**src/rtl/mem_io_bridge.sv**
```systemverilog
// mem_io_bridge: splits the processor memory port between a synchronous RAM
// and a 16-word memory-mapped I/O page. The page holds an output register, a
// synchronised switch input, a cycle counter and a FIFO-fed 8N1 serial
// transmitter.
// Optional feature: define TX_PARITY_EN to add an even-parity bit (11-bit frame).
module mem_io_bridge #(
   parameter logic [11:0] IO_BASE      = 12'hFF0,
   parameter int          FIFO_DEPTH   = 8,
   parameter int          CLKS_PER_BIT = 16
) (
   input  logic        clock,
   input  logic        reset,
   input  logic [11:0] m_addr,
   input  logic        m_rw,
   input  logic [15:0] m_data,
   output logic [15:0] m_q,
   output logic [11:0] ram_addr,
   output logic [15:0] ram_data,
   output logic        ram_wren,
   input  logic [15:0] ram_q,
   input  logic [15:0] in_port,
   output logic [15:0] out_port,
   output logic        tx,
   output logic        tx_busy
);
   localparam int PW = (FIFO_DEPTH > 1) ? $clog2(FIFO_DEPTH) : 1;
   localparam int BW = (CLKS_PER_BIT > 1) ? $clog2(CLKS_PER_BIT) : 1;
   localparam logic [3:0]    DEPTH     = 4'(FIFO_DEPTH);
   localparam logic [BW-1:0] BAUD_LAST = BW'(CLKS_PER_BIT - 1);

`ifdef TX_PARITY_EN
   typedef enum logic [2:0] {S_IDLE, S_START, S_DATA, S_PARITY, S_STOP} tx_state_t;
`else
   typedef enum logic [1:0] {S_IDLE, S_START, S_DATA, S_STOP} tx_state_t;
`endif

   logic          ram_sel, io_sel, m_rw_q, wr_stb, io_wr;
   logic [11:0]   io_off;
   logic          wr_out, wr_txd, wr_cyc, wr_ctrl;
   logic [15:0]   in_s1, in_s2, cycle, status, io_rdata, io_rdata_q;
   logic          io_sel_q;
   logic [7:0]    fifo_mem [FIFO_DEPTH];
   logic [PW-1:0] wr_ptr, rd_ptr;
   logic [3:0]    count;
   logic          overflow, empty, full, flush, push_ok, pop;
   tx_state_t     state, state_n;
   logic [BW-1:0] baud_cnt;
   logic [2:0]    bit_cnt;
   logic          bit_end;
   logic [7:0]    shift;
`ifdef TX_PARITY_EN
   logic          parity;
`endif

   assign ram_sel  = (m_addr < IO_BASE);
   assign io_sel   = ~ram_sel;
   assign io_off   = m_addr - IO_BASE;
   assign ram_addr = m_addr;
   assign ram_data = m_data;
   assign ram_wren = m_rw & ram_sel;

   // A store held over several clocks commits only on its first clock.
   assign wr_stb  = m_rw & ~m_rw_q;
   assign io_wr   = wr_stb & io_sel;
   assign wr_out  = io_wr & (io_off == 12'd0);
   assign wr_txd  = io_wr & (io_off == 12'd2);
   assign wr_cyc  = io_wr & (io_off == 12'd3);
   assign wr_ctrl = io_wr & (io_off == 12'd4);

   assign empty   = (count == 4'd0);
   assign full    = (count == DEPTH);
   assign flush   = wr_ctrl & m_data[1];
   assign push_ok = wr_txd & ~full & ~flush;
   assign pop     = (state == S_IDLE) & ~empty;
   assign tx_busy = (state != S_IDLE) | ~empty;
   assign bit_end = (baud_cnt == BAUD_LAST);
   assign status  = {overflow, tx_busy, full, empty, 8'h00, count};

   // Store edge detect, output register and free-running cycle counter
   always_ff @(posedge clock or negedge reset) begin
      if (!reset) begin
         m_rw_q   <= 1'b0;
         out_port <= 16'h0000;
         cycle    <= 16'h0000;
      end else begin
         m_rw_q <= m_rw;
         if (wr_out) out_port <= m_data;
         cycle <= wr_cyc ? 16'h0000 : cycle + 16'd1;
      end
   end

   // Two-flop synchroniser for the asynchronous switch inputs
   always_ff @(posedge clock) begin
      in_s1 <= in_port;
      in_s2 <= in_s1;
   end

   // I/O read mux; unmapped offsets and write-only registers read as zero
   always_comb begin
      io_rdata = 16'h0000;
      if (io_sel) begin
         case (io_off)
            12'd0:   io_rdata = out_port;
            12'd1:   io_rdata = in_s2;
            12'd2:   io_rdata = status;
            12'd3:   io_rdata = cycle;
            default: io_rdata = 16'h0000;
         endcase
      end
   end

   // Read-path select, one clock behind the address to line up with the RAM
   always_ff @(posedge clock or negedge reset) begin
      if (!reset) io_sel_q <= 1'b0;
      else        io_sel_q <= io_sel;
   end

   // Read-path data, captured every clock
   always_ff @(posedge clock) begin
      io_rdata_q <= io_rdata;
   end

   assign m_q = io_sel_q ? io_rdata_q : ram_q;

   // FIFO pointers, occupancy and sticky overflow; a full push is judged before any pop
   always_ff @(posedge clock or negedge reset) begin
      if (!reset) begin
         wr_ptr   <= '0;
         rd_ptr   <= '0;
         count    <= 4'd0;
         overflow <= 1'b0;
      end else begin
         if (flush) begin
            rd_ptr <= wr_ptr;
            count  <= 4'd0;
         end else begin
            if (push_ok) wr_ptr <= wr_ptr + PW'(1);
            if (pop)     rd_ptr <= rd_ptr + PW'(1);
            count <= count + {3'b000, push_ok} - {3'b000, pop};
         end
         if (wr_ctrl & m_data[0])          overflow <= 1'b0;
         else if (wr_txd & full & ~flush)  overflow <= 1'b1;
      end
   end

   // FIFO storage
   always_ff @(posedge clock) begin
      if (push_ok) fifo_mem[wr_ptr] <= m_data[7:0];
   end

   // TX state register
   always_ff @(posedge clock or negedge reset) begin
      if (!reset) state <= S_IDLE;
      else        state <= state_n;
   end

   // TX next state and line drive
   always_comb begin
      state_n = state;
      tx      = 1'b1;
      case (state)
         S_IDLE:  if (!empty) state_n = S_START;
         S_START: begin
            tx = 1'b0;
            if (bit_end) state_n = S_DATA;
         end
         S_DATA: begin
            tx = shift[0];
`ifdef TX_PARITY_EN
            if (bit_end && bit_cnt == 3'd7) state_n = S_PARITY;
`else
            if (bit_end && bit_cnt == 3'd7) state_n = S_STOP;
`endif
         end
`ifdef TX_PARITY_EN
         S_PARITY: begin
            tx = parity;
            if (bit_end) state_n = S_STOP;
         end
`endif
         S_STOP:  if (bit_end) state_n = S_IDLE;
         default: state_n = S_IDLE;
      endcase
   end

   // Baud and bit counters; both held at zero while idle
   always_ff @(posedge clock or negedge reset) begin
      if (!reset) begin
         baud_cnt <= '0;
         bit_cnt  <= 3'd0;
      end else if (state == S_IDLE) begin
         baud_cnt <= '0;
         bit_cnt  <= 3'd0;
      end else if (bit_end) begin
         baud_cnt <= '0;
         if (state == S_DATA) bit_cnt <= bit_cnt + 3'd1;
      end else begin
         baud_cnt <= baud_cnt + BW'(1);
      end
   end

   // Frame shift register, loaded on pop and shifted LSB first
   always_ff @(posedge clock) begin
      if (pop)                          shift <= fifo_mem[rd_ptr];
      else if (state == S_DATA && bit_end) shift <= {1'b0, shift[7:1]};
   end

`ifdef TX_PARITY_EN
   // Even parity of the byte being sent, captured with the pop
   always_ff @(posedge clock) begin
      if (pop) parity <= ^fifo_mem[rd_ptr];
   end
`endif

endmodule

```
**config.mk**
```make
export PLATFORM = ihp-sg13g2
export DESIGN_NAME = mem_io_bridge
export DESIGN_NICKNAME = d
export VERILOG_FILES = /design/src/rtl/mem_io_bridge.sv
export SDC_FILE = /design/constraint.sdc
export NUM_CORES = 1
export LEC_CHECK = 0
export ABC_AREA = 1
export BUFFER_PORTS_ARGS = -buffer_cell sg13g2_buf_4
export CAP_MARGIN = 15
export CORE_MARGIN = 24
export CORE_UTILIZATION = 57
export CTS_CLUSTER_DIAMETER = 150
export DETAILED_ROUTE_END_ITERATION = 10
export PLACE_DENSITY = 0.82
export SLEW_MARGIN = 25
export SYNTH_ARGS = -nofsm -noshare
export SYNTH_HDL_FRONTEND = slang
export SYNTH_SLANG_ARGS = --single-unit
```
**constraint.sdc**
```tcl
create_clock -name clock -period 1.55 [get_ports clock]
set_input_delay 0.2325 -clock clock [delete_from_list [all_inputs] [get_ports clock]]
set_output_delay 0.2325 -clock clock [all_outputs]
set_load 0.01 [all_outputs]
```
# After elaboration in Yosys (flattened, before gate mapping)

Memories as Yosys holds them, arrays and structs flattened.
Index checks and enable logic that the tools add are counted.
W data, S select, Z words.

Memories: 1
Bits in writable memories: 64
Logic and storage cells: 96
Output and inout bits: 63
Input port bits: 63
Bits in registers: 110

Reduce and logical (&&, ||, !) cells: 14
Equal/unequal tests: 14
$lt $le $gt $ge: 1
Bitwise operators: 20
Muxes and demuxes: 23
Add/sub/neg operators: 8

Memories:

| memory   | depth | bits a word | read ports | clocked after memory_dff | wr ports | line | source |
|---|---|---|---|---|---|---|---|
| fifo_mem | 8     | 8           | 1          | 0                        | 1        | 42   | `logic [7:0] fifo_mem [FIFO_DEPTH];` |

Operator list:

| operator                 | count |
|---|---|
| $pmux W16 S4             | 1 |
| $mux W16                 | 2 |
| $eq A12 B2 Y1 const B    | 2 |
| $add A16 B1 Y16 const B  | 1 |
| $mux W8                  | 2 |
| $mux W3                  | 5 |
| $and A1 B1 Y1            | 14 |
| $eq A12 B1 Y1 const B    | 1 |
| $eq A12 B3 Y1 const B    | 1 |
| $logic_not A12 Y1        | 1 |
| $lt A12 B12 Y1 const B   | 1 |
| $mux W4                  | 3 |
| $reduce_bool A2 Y1       | 6 |
| $sub A12 B12 Y12 const B | 1 |
| $add A3 B1 Y3 const B    | 3 |
| $eq A4 B4 Y1 const B     | 2 |
| $mux W2                  | 4 |
| $ne A2 B2 Y1 const B     | 4 |
| $pmux W2 S4              | 1 |
| $not A1 Y1               | 5 |
| $add A4 B1 Y4            | 1 |
| $add A4 B1 Y4 const B    | 1 |
| $eq A2 B2 Y1 const B     | 2 |
| $logic_not A4 Y1         | 1 |
| other kinds (10)         | 15 |

# Longest topological paths before layout

Gate-level depths: netlist (run 1).

Depth after elaboration: 10
Depth in mapped cells: 17
Depth with buffers taken out: 17

# Least setup slack after synthesis (run 1)

Ideal clock, no wire load.

Path type: input-to-reg
From: input port m_addr[4]
To: memory fifo_mem[0][0]
Slack: 0.144 ns
Library setup time: 0.128 ns
Data arrival time: 1.278 ns
Stages: 13
Required time: 1.422 ns
Path through: nand2_2 -> nor2_2 -> nand3_1 -> nand2b_2 -> nand2_2 -> nor2_2 -> nand3_1 -> buf_4 -> nor2_2 -> nand3_1 -> buf_4 -> buf_8 -> o21ai_1

Longest elaborated chain between the ends: 9
Elaborated cells between the ends (all ways): 14

RTL lines:

| what                                                     | line | source |
|---|---|---|
| from (decl)                                              | 13   | `input logic [11:0] m_addr,` |
| branches (longest 6 deep; another with $sub A12 B12 Y12) | --   |  |
| $and A1 B1 Y1 (*)                                        | 73   | `assign push_ok = wr_txd & ~full & ~flush;` |
| $mux W1 (*)                                              | 148  | `if (push_ok) fifo_mem[wr_ptr] <= m_data[7:0];` |
| $mux W1 (not written as such) (*)                        | 148  |  |
| to (decl)                                                | 42   |  |

Mark *: on every way between the ends.

# Worst setup path in the final report (run 1)

From: register cycle[1]
To: register cycle[15]

Longest elaborated chain between the ends: 2

RTL lines:

| what                   | line | source |
|---|---|---|
| from (decl)            | 40   | `logic [15:0] in_s1, in_s2, cycle, status, io_rdata, io_rdata_q;` |
| from (signal assigned) | 88   | `cycle <= wr_cyc ? 16'h0000 : cycle + 16'd1;` |
| $add A16 B1 Y16        | 88   |  |
| $mux W16               | 88   |  |

Every way passes these cells.
A chain may end at the register's enable or synchronous reset.

==> flow_summary.toml, run 1 <==
[timing]
timing_max_transition_violations_final = 0
report.final.hold_viol_count = 0
final.setup.tns_ps = 0
setup_viol = 0
fanout_violations = 1
worst-slew-pin-transition_ps = 361
hold-worst-slack_ps = 47.4
timing.final.ws_setup_ps = 18.8
shortest_period_the_worst_path_allows_ps = 1530
clock_skew_ps = 5.17
fin_crit_sh_pct = 98.8
grt_setup_unrepaired = "true"
maxClockFrequency_mhz = 653
max_slew_margin_pct = 85.6

[die]
io_pins = 126
initial_util_pct = 58.0
num_tap_cells = 0
fp.dieW_um = 206
chip_height_um = 206
std_cell_rows = 41
core_area_um2 = 24400
design.die.area_um2 = 42300

[synth]
top_cells_by_instance_count_after_synthesis = "dfrbpq_1 (174), nand2_1 (123), o21ai_1 (94)"
netlist-cell-type-count = 31
synth_cells = 805
seq_area_frac_synth_pct = 60.2
synth_warnings = 1
synth_largest_area_cell = "dfrbpq_1"
syn_area_per_cell_um2 = 17.6
dominantRegCellSynth = "dfrbpq_1"
synth.ff_latch_count = 174
synth_largest_type_area_fraction_pct = 60.2
mappedNetlistArea_um2 = 14200
synthTopCellsByArea = "dfrbpq_1 (60%), nand2_1 (6.3%), o21ai_1 (6.0%), nand3_1 (3.7%), mux2_1 (3.1%)"
yosysMostFrequentCell = "dfrbpq_1"

[clock_tree]
clkSlewWorstSetupHoldPaths_ps = 30
clk_root_buffer_cell = "buf_8"
clkLatencyLatePin_ps = 370
max-clock-path-buffers = 3
numClockSinks = 174
tritoncts.num_buffers = 49
cts_tree = "done"
h-tree-depth = 5

[min_path]
worst_hold_path_type = "in -> reg"
worst_hold_path.endpoint = "fifo_mem[0][2]$_DFFE_PP_"
hold_path_startpoint = "m_data[2]"
number_of_cells_on_the_worst_hold_path = 3

[finish]
post_route_standard_cell_area_excluding_fillers_um2 = 19100
drive_gt1_share_pct = 21.3
n_antenna_cell = 0
syn2layout_area_growth_pct = 35.0
postLayoutCoreUtil_pct = 78.3
finalNetCount = 1224

[setup_path]
worst_setup_path_start_kind = "flip-flop"
worstPathRequired_ps = 1810
kind_of_cell_adding_the_most_delay_to_the_critical_path = "simple AND/OR/NAND/NOR gates"
data_arrival_time_at_the_worst_slack_endpoint_ps = 1790
r2r_setup_slk_ps = 20
crit_top_cell = "nor2b_2"
timing.rr.start = "cycle[1]$_DFF_PN0_"
critical_path.reg2reg.endpoint = "cycle[15]$_DFF_PN0_"
timing_worst_setup_path_type = "reg -> reg"
r2r.worst_path.cells = 17
max_stage_delay_ps = 200
worst_path_max_delay_cell = "dfrbpq_2"
endpoint_kind = "flip-flop"
largest_fanout_on_the_critical_path = 3
timing.critical_path.cells = "nand2_2 > nor2b_2 > nand2_2 > nor2b_2 > nand2_2 > nor2b_2 > nand2_2 > nor2b_2 > nand2_2 > nor2b_2 > nand2_2 > nor2b_2 > nand2_2 > nor2b_2 > inv_2 > nor2b_2 > nor3_2"
worstPathBufferInverterCount = 1

[flow_run]
max_cap_violations = 0

[route]
antenna_left = 0
top_layer = "Metal5"
avgRoutedWirePerCell_um = 25.3
wl_metal2_mm = 16.3
vias_per_cell = 5.55
first_iter_violations = 360
detail_route.first_pass.iterations = 5
metal3_wirelength_mm = 12.3
detailroute.wirelength.metal4_mm = 1.06
routed-via-count = 6510
totalWireLength_mm = 29.7
drc_errors = 0

[placement]
port_buffers = 125
gp_congestion = 0.574
dpl_worst_slack_ps = -47.8
placedInstanceArea_um2 = 17100
dpl.hpwl_mm = 21.6

[pwr]
power.static_leakage_uw = 0.492
peak_vdd_ir_mv = 7.32
power.density_nw_per_um2 = 576

[global_route]
grt_first_pass_wirelength_mm = 45.0
number_of_global_route_vias_before_repair = 6562
globalRoute.totalOverflow = 0
grt_start_max_net_pins = 17
grt_antenna_before_repair = 0
groute.usage.overall_pct = 9.29

[run_status]
violations = "max-fanout violations"
status = "finished with violations"
==> metal layers <==
metal / vias up / global-route usage, %
Metal3: 165 / 14.1
Metal5: - / 0
Metal4: 2 / 0.251
Metal2: 2955 / 23.9
Metal1: 3388 / -
==> sequential cells by signal, summed over array words and instances (netlist names), 2 cells and up <==
signal,flops
baud_cnt,4
bit_cnt,3
count,4
cycle,16
fifo_mem,64
in_s1,16
in_s2,16
io_rdata_q,16
out_port,16
rd_ptr,3
shift,8
state,2
wr_ptr,3
==> area by class of cell <==
| class | count | area [µm²] |
|---|---|---|
| Fill cell | 936 | 5300 |
| Sequential cell | 174 | 8530 |
| Tie cell | 120 | 871 |
| Clock buffer | 49 | 1500 |
| Timing Repair Buffer | 249 | 3050 |
| Clock inverter | 14 | 76.2 |
| Multi-Input combinational cell | 497 | 4670 |
| Inverter | 70 | 386 |
==> cells in the final DEF, fill, tap and decap left out <==
cell type and instances:
a22oi_1 31, nand2_2 16, nor3_2 4, nand4_1 4
dlygate4sd3_1 17, inv_2 3, buf_4 140, nor4_1 1
and3_1 2, nand2b_1 33, nand2_1 122, buf_8 36
dfrbpq_1 170, buf_16 16, nand3_1 58, nor3_1 21
o21ai_1 94, nor2b_1 5, nor2_1 36, buf_2 15
tiehi 120, inv_1 81, xor2_1 2, a21oi_1 19
a21o_1 1, nand2b_2 1, and2_1 1, buf_1 74
mux2_1 24, nor2_2 6, dfrbpq_2 4, nor2b_2 8
xnor2_1 7, a21oi_2 1
==> how the worst max path moves through the flow <==
stage	startpoint	slack, ps	end	depth (start not counted)
after floorplan	m_addr[4]	140	fifo_mem[0][0]$_DFFE_PP_	13
after global placement	m_addr[4]	20	fifo_mem[1][5]$_DFFE_PP_	14
after detailed placement	m_addr[4]	-50	fifo_mem[1][6]$_DFFE_PP_	14
after CTS	cycle[1]$_DFF_PN0_	4	cycle[15]$_DFF_PN0_	16
after global routing	cycle[1]$_DFF_PN0_	-110	cycle[15]$_DFF_PN0_	17
final	cycle[1]$_DFF_PN0_	20	cycle[15]$_DFF_PN0_	17
==> per-stage QoR <==
stage	total power, µW	std cells
4_1_cts	11000	1160
6_report	11000	1173
3_5_place_dp	6430	1079
3_3_place_gp	6420	1079
2_1_floorplan	6230	924
5_1_grt	11200	1173
==> worst reg2reg max path: stages, from the launching register on <==
cell      delay (ps)
dfrbpq_2         200
nand2_2           70
nor2b_2           70
nand2_2           80
nor2b_2           90
nand2_2           80
nor2b_2           80
nand2_2           60
nor2b_2           90
nand2_2           90
nor2b_2           70
nand2_2           60
nor2b_2           70
nand2_2           70
nor2b_2          110
inv_2             50
nor2b_2           50
nor3_2            40
==> cells by family after synthesis <==
group           Yosys count  share of synthesized area, %
compound gates          146                          9.81
xor+xnor                  9                         0.923
buf+inv                 133                          6.86
flops                   174                          60.2
mux                      24                          3.08
other cells               1                        0.0513
simple gates            318                          19.0
==> what timing repair did <==
action,in CTS,in global routing
setup buffers,1,13
pin swaps,0,4
hold buffers,17,0
endpoints found under the hold margin,17,0
resized for setup,4,9
endpoints found under the setup margin,6,5
==> power by group <==
group	internal, µW	switching (µW)	total (µW)
clock network	3090	1490	4580
registers	6070	10.8	6080
logic	177	156	333
total	9340	1660	11000
Power figures use the tool's default switching activity.
==> run 2, diff against run 1 <==
--- a/config.mk
+++ b/config.mk
@@ -9,10 +9,11 @@
 export BUFFER_PORTS_ARGS = -buffer_cell sg13g2_buf_4
 export CAP_MARGIN = 15
 export CORE_MARGIN = 24
-export CORE_UTILIZATION = 57
+export CORE_UTILIZATION = 51
 export CTS_CLUSTER_DIAMETER = 150
 export DETAILED_ROUTE_END_ITERATION = 10
-export PLACE_DENSITY = 0.82
+export GPL_TIMING_DRIVEN = 0
+export PLACE_DENSITY = 0.78
 export SLEW_MARGIN = 25
 export SYNTH_ARGS = -nofsm -noshare
 export SYNTH_HDL_FRONTEND = slang
==> constraint.sdc (replaced) <==
create_clock -name clock -period 1.3 [get_ports clock]
set_input_delay 0.195 -clock clock [delete_from_list [all_inputs] [get_ports clock]]
set_output_delay 0.195 -clock clock [all_outputs]
set_load 0.01 [all_outputs]
==> run 2 against run 1 <==
The run ends with max-fanout violations, negative setup slack unresolved; critical path depth decreased by 1; first-iteration DRC count increased by 51%; maximum frequency decreased by 0.87%; final cell count increased by 8.4%; critical endpoint is now cycle[14]$_DFF_PN0_; total power increased by 20%; core utilization decreased by 2.0 points; largest power group unchanged; clock skew increased by 4.2 ps; sequential share of layout area decreased by 3.3 points; combinational power increased by 38%; clock power increased by 20%; critical path type unchanged; largest cell class unchanged; die area increased by 9.0%; sequential power increased by 19%.
==> flow_summary.toml, run 2 (synthesis results as in run 1) <==
[run_status]
status = "finished with violations"
violations = "max-fanout violations, negative setup slack"

[route]
avgRoutedWirePerCell_um = 29.0
routed-via-count = 7426
metal3_wirelength_mm = 15.1
totalWireLength_mm = 36.8
antenna_left = 0
first_iter_violations = 545
top_layer = "Metal5"
vias_per_cell = 5.84
detail_route.first_pass.iterations = 5
detailroute.wirelength.metal4_mm = 2.81
drc_errors = 0
wl_metal2_mm = 18.8

[setup_path]
data_arrival_time_at_the_worst_slack_endpoint_ps = 1780
max_stage_delay_ps = 200
r2r_setup_slk_ps = -240
worst_setup_path_start_kind = "flip-flop"
critical_path.reg2reg.endpoint = "cycle[14]$_DFF_PN0_"
worst_path_max_delay_cell = "dfrbpq_2"
timing.critical_path.cells = "nand2_2 > nor2b_2 > nand2_2 > nor2b_2 > nand2_2 > nor2b_2 > nand2_2 > nor2b_2 > nand2_2 > nor2b_2 > nand2_2 > nor2b_2 > nand2_2 > inv_1 > nor2_1 > nor3_1"
worstPathRequired_ps = 1540
r2r.worst_path.cells = 16
largest_fanout_on_the_critical_path = 3
timing.rr.start = "cycle[0]$_DFF_PN0_"
endpoint_kind = "flip-flop"
crit_top_cell = "nand2_2"
timing_worst_setup_path_type = "reg -> reg"

[min_path]
hold_path_startpoint = "m_data[2]"
number_of_cells_on_the_worst_hold_path = 3
worst_hold_path_type = "in -> reg"
worst_hold_path.endpoint = "out_port[2]$_DFFE_PN0P_"

[pwr]
power.share.sequential_pct = 54.8
power.density_nw_per_um2 = 641
switching_share_pct = 15.6
report.power.total_uw = 13200
p_int_uw = 11200
combinationalPowerShare_pct = 3.5
netSwitchingPower_uw = 2060
clock_power_share_pct = 41.7
peak_vdd_ir_mv = 16.7
power.static_leakage_uw = 0.601

[timing]
max_slew_margin_pct = 88.0
report.final.hold_viol_count = 0
fin_crit_sh_pct = 119
clock_skew_ps = 9.38
timing.final.ws_setup_ps = -245
setup_viol = 16
worst-slew-pin-transition_ps = 301
grt_setup_unrepaired = "true"
timing_max_transition_violations_final = 0
maxClockFrequency_mhz = 647
fanout_violations = 1
shortest_period_the_worst_path_allows_ps = 1540

[clock_tree]
tritoncts.num_buffers = 49
clkSlewWorstSetupHoldPaths_ps = 30
max-clock-path-buffers = 3
cts_tree = "done"
clk_root_buffer_cell = "buf_8"
h-tree-depth = 5
clkLatencyLatePin_ps = 380
numClockSinks = 174

[finish]
ff_latch_area_um2 = 8540
syn2layout_area_growth_pct = 45.8
layout.cells.most_common_list = "dfrbpq_1 (164), buf_4 (137), buf_1 (133), tiehi (120), nand2_1 (110)"
finalNetCount = 1322
number_of_fill_cells = 1016
n_antenna_cell = 0
largest-register = "fifo_mem"
multi_input_comb_area_um2 = 4810
largest_reg_flops = 64
drive_gt1_share_pct = 25.8
mostFrequentLayoutCell = "dfrbpq_1"
post_route_standard_cell_area_excluding_fillers_um2 = 20600

[die]
num_tap_cells = 0
std_cell_rows = 43
initial_util_pct = 52.3
core_area_um2 = 27100
fp.dieW_um = 215
chip_height_um = 215
design.die.area_um2 = 46000
io_pins = 126

[placement]
gp_congestion = 0.555
port_buffers = 125
dpl.hpwl_mm = 23.4
placedInstanceArea_um2 = 17200

[global_route]
grt_antenna_before_repair = 0
grt_start_max_net_pins = 17
groute.usage.overall_pct = 9.97
grt_first_pass_wirelength_mm = 51.9
number_of_global_route_vias_before_repair = 7376
globalRoute.totalOverflow = 0

[flow_run]
max_cap_violations = 0
-- run 2: changes by cell type in the layout (fill, tap and decap cells not counted), sizes merged --
cell / change
buf: +92
dlygate4sd3: +6
-- run 2: worst max-delay path by stage --
stage | cells after the start | slack [ps] | start | end
after floorplan | 13 | -70 | m_addr[4] | fifo_mem[0][0]$_DFFE_PP_
after global placement | 12 | -440 | m_addr[4] | io_rdata_q[15]$_SDFF_PN0_
after detailed placement | 13 | -600 | m_addr[4] | fifo_mem[0][5]$_DFFE_PP_
after CTS | 17 | -140 | cycle[0]$_DFF_PN0_ | cycle[15]$_DFF_PN0_
after global routing | 16 | -330 | cycle[0]$_DFF_PN0_ | cycle[14]$_DFF_PN0_
final | 16 | -240 | cycle[0]$_DFF_PN0_ | cycle[14]$_DFF_PN0_
-- run 2: power groups by stage --
stage	Combinational (µW)	Clock, µW	Sequential [µW]
2_1_floorplan	123	0	7300
3_3_place_gp	362	0	7310
3_5_place_dp	379	0	7310
4_1_cts	421	5460	7250
5_1_grt	498	5730	7250
6_report	461	5510	7250
-- run 2: layout make-up --
type / count / share of cell area, %
clock buffer: 49 / 7.29
timing repair buffer: 287 / 18.2
tie: 120 / 4.22
multi-input combinational: 497 / 23.3
sequential: 174 / 41.4
buffer: 60 / 3.23
clock inverter: 14 / 0.369
inverter: 70 / 2.00
-- run 2: critical path, delay by kind of cell (launching register included) --
family	cells	cell delay, ps
flip-flops	1	200
AND/OR/NAND/NOR	15	1120
buffers and inverters	1	80
-- run 2: layer usage --
| metal | global-route usage (%) | vias to the layer above |
|---|---|---|
| Metal1 | - | 3605 |
| Metal2 | 25.0 | 3447 |
| Metal3 | 15.5 | 372 |
| Metal4 | 0.503 | 2 |
| Metal5 | 0 | - |
-- run 2: metrics by stage --
step           worst slack [ps]  utilization (%)  hold WS, ps  setup TNS [ps]  instances
3_5_place_dp               -601             63.5          184          -53450       1092
3_3_place_gp               -438             62.4          184          -38120       1049
5_1_grt                    -333             76.2         20.4           -5400       1271
4_1_cts                    -136             73.4        0.175            -955       1248
2_1_floorplan             -68.2                -          184           -2670        924
6_report                   -245             76.2         33.3           -1280       1271
-- run 2: timing repair --
item / 4_1_cts / 5_1_grt
setup endpoints to repair: 110 / 128
hold endpoints to repair: 19 / 4
setup buffers: 76 / 45
hold buffers: 19 / 4
resized for setup: 61 / 95
pin swaps: 18 / 28
cloned: 0 / 0
==> run 3, diff against run 2 <==
--- a/config.mk
+++ b/config.mk
@@ -9,11 +9,11 @@
 export BUFFER_PORTS_ARGS = -buffer_cell sg13g2_buf_4
 export CAP_MARGIN = 15
 export CORE_MARGIN = 24
-export CORE_UTILIZATION = 51
+export CORE_UTILIZATION = 50
 export CTS_CLUSTER_DIAMETER = 150
 export DETAILED_ROUTE_END_ITERATION = 10
 export GPL_TIMING_DRIVEN = 0
-export PLACE_DENSITY = 0.78
+export PLACE_DENSITY = 0.77
 export SLEW_MARGIN = 25
 export SYNTH_ARGS = -nofsm -noshare
 export SYNTH_HDL_FRONTEND = slang
==> run 3 against run 2 <==
Clock skew increased by 3.1 ps; critical path depth increased by 1; highest routed layer unchanged; cell area decreased by 1.4%; critical path type unchanged; sequential share of layout area increased by 0.60 points; clock power decreased by 0.7%; non-clock buffer count decreased by 6; first-iteration DRC count decreased by 13%; die area increased by 1.6%; the run still ends with max-fanout violations, negative setup slack unresolved; worst setup slack got worse by 130 ps.
==> flow_summary.toml, run 3 (synthesis results as in run 1) <==
[setup_path]
crit_top_cell = "nand2_2"
worst_path_max_delay_cell = "dfrbpq_2"
largest_fanout_on_the_critical_path = 2
data_arrival_time_at_the_worst_slack_endpoint_ps = 1920
timing_worst_setup_path_type = "reg -> reg"
worst_setup_path_start_kind = "flip-flop"
worstPathRequired_ps = 1550
endpoint_kind = "flip-flop"
timing.critical_path.cells = "nand2_2 > nor2b_2 > nand2_2 > nor2b_2 > nand2_2 > nor2b_2 > nand2_2 > nor2b_2 > nand2_2 > buf_4 > nor2b_2 > nand2_2 > nor2b_2 > nand2_2 > inv_1 > nor2_1 > nor3_2"
max_stage_delay_ps = 200
r2r.worst_path.cells = 17

[placement]
port_buffers = 125
gp_congestion = 0.557
dpl.hpwl_mm = 23.6

[finish]
multi_input_comb_area_um2 = 4720
largest-register = "fifo_mem"
number_of_fill_cells = 1061
layout.cells.most_common_list = "dfrbpq_1 (165), buf_4 (143), buf_1 (122), tiehi (120), nand2_1 (118)"
finalNetCount = 1316
largest_reg_flops = 64
ff_latch_area_um2 = 8540
mostFrequentLayoutCell = "dfrbpq_1"
drive_gt1_share_pct = 24.2
syn2layout_area_growth_pct = 43.7
n_antenna_cell = 0

[timing]
timing.final.ws_setup_ps = -370
max_slew_margin_pct = 87.8
shortest_period_the_worst_path_allows_ps = 1670
maxClockFrequency_mhz = 599
report.final.hold_viol_count = 0
setup_viol = 16
worst-slew-pin-transition_ps = 307
fin_crit_sh_pct = 128
clock_skew_ps = 12.5
hold-worst-slack_ps = 38.7
final.setup.tns_ps = -2510
fanout_violations = 1
timing_max_transition_violations_final = 0
grt_setup_unrepaired = "true"

[global_route]
groute.layer.metal3.usage_pct = 15.2
grt_peak_use_layer = "Metal2"
number_of_global_route_vias_before_repair = 7056
groute.usage.overall_pct = 9.24
grt_start_max_net_pins = 17
metal2_resource_use_gr_pct = 22.3
grt_antenna_before_repair = 0
grt_first_pass_wirelength_mm = 49.8
grt_use_metal4_pct = 0.249
globalRoute.totalOverflow = 0

[clock_tree]
max-clock-path-buffers = 3
tritoncts.num_buffers = 49
h-tree-depth = 5
cts_tree = "done"
clkLatencyLatePin_ps = 380
numClockSinks = 174
clk_root_buffer_cell = "buf_8"
clkSlewWorstSetupHoldPaths_ps = 30

[pwr]
peak_vdd_ir_mv = 12.6
power.static_leakage_uw = 0.626
report.power.total_uw = 13200
power.density_nw_per_um2 = 648

[route]
first_iter_violations = 476
antenna_left = 0
drc_errors = 0
avgRoutedWirePerCell_um = 26.4
metal3_wirelength_mm = 15.0
detail_route.first_pass.iterations = 5
routed-via-count = 7029
totalWireLength_mm = 33.4
vias_per_cell = 5.56
detailroute.wirelength.metal4_mm = 1.37
wl_metal2_mm = 17.0

[die]
chip_height_um = 216
design.die.area_um2 = 46800
fp.dieW_um = 216
std_cell_rows = 43
initial_util_pct = 51.8
io_pins = 126
num_tap_cells = 0
core_area_um2 = 27300

[run_status]
violations = "max-fanout violations, negative setup slack"
status = "finished with violations"

[min_path]
worst_hold_path_type = "in -> reg"
number_of_cells_on_the_worst_hold_path = 3

[flow_run]
max_cap_violations = 0
==> run 3: power by group <==
group          switching [µW]  internal (µW)  total [µW]
registers                12.6           7240        7250
clock network            1790           3680        5470
logic                     207            250         457
==> run 3: worst paths after layout <==
| path | startpoint | to | slack [ps] |
|---|---|---|---|
| min | m_data[6] | out_port[6]$_DFFE_PN0P_ | 40 |
| max reg2reg | cycle[1]$_DFF_PN0_ | cycle[14]$_DFF_PN0_ | -370 |
| max | cycle[1]$_DFF_PN0_ | cycle[14]$_DFF_PN0_ | -370 |
| min in group asynchronous | reset | state[1]$_DFFE_PN0P_ | 230 |
| max in group asynchronous | reset | out_port[1]$_DFFE_PN0P_ | 460 |
| min reg2reg | in_s1[13]$_DFF_P_ | in_s2[13]$_DFF_P_ | 190 |
==> run 3: worst max-delay path: cells and delay by family (launching register included) <==
kind / cells / cell delay [ps]
buffers and inverters: 2 / 160
DFF: 1 / 200
and+or+nand+nor: 15 / 1180
==> run 3: layer usage <==
layer	vias up	part of all wire, %
Metal5	-	0.051
Metal2	3199	51
Metal3	250	45
Metal4	4	4.1
Metal1	3576	-
==> run 3: per-stage QoR <==
stage                     utilization (%)  instances  setup WS, ps  instance area (µm²)
after global placement               61.8       1049          -440                16900
after global routing                 74.5       1265          -474                20300
after CTS                            72.8       1244          -158                19900
after detailed placement             63.0       1092          -619                17200
final                                74.5       1265          -370                20300
after floorplan                         -        924         -68.2                15100
==> run 3: timing repair <==
| action | CTS | global route |
|---|---|---|
| setup buffers | 75 | 28 |
| hold buffers | 19 | 6 |
| pin swaps | 27 | 11 |
| resized for setup | 66 | 46 |
| setup endpoints to repair | 106 | 116 |
| hold endpoints to repair | 19 | 6 |
| gates cloned | 0 | 0 |
==> run 3: area by class of cell <==
| cell class | count | area share [%] |
|---|---|---|
| multi-input combinational | 497 | 23.2 |
| buffer | 61 | 3.14 |
| tie | 120 | 4.28 |
| timing repair buffer | 280 | 17.6 |
| inverter | 70 | 1.98 |
| clock buffer | 49 | 7.40 |
| sequential | 174 | 42.0 |
| clock inverter | 14 | 0.375 |
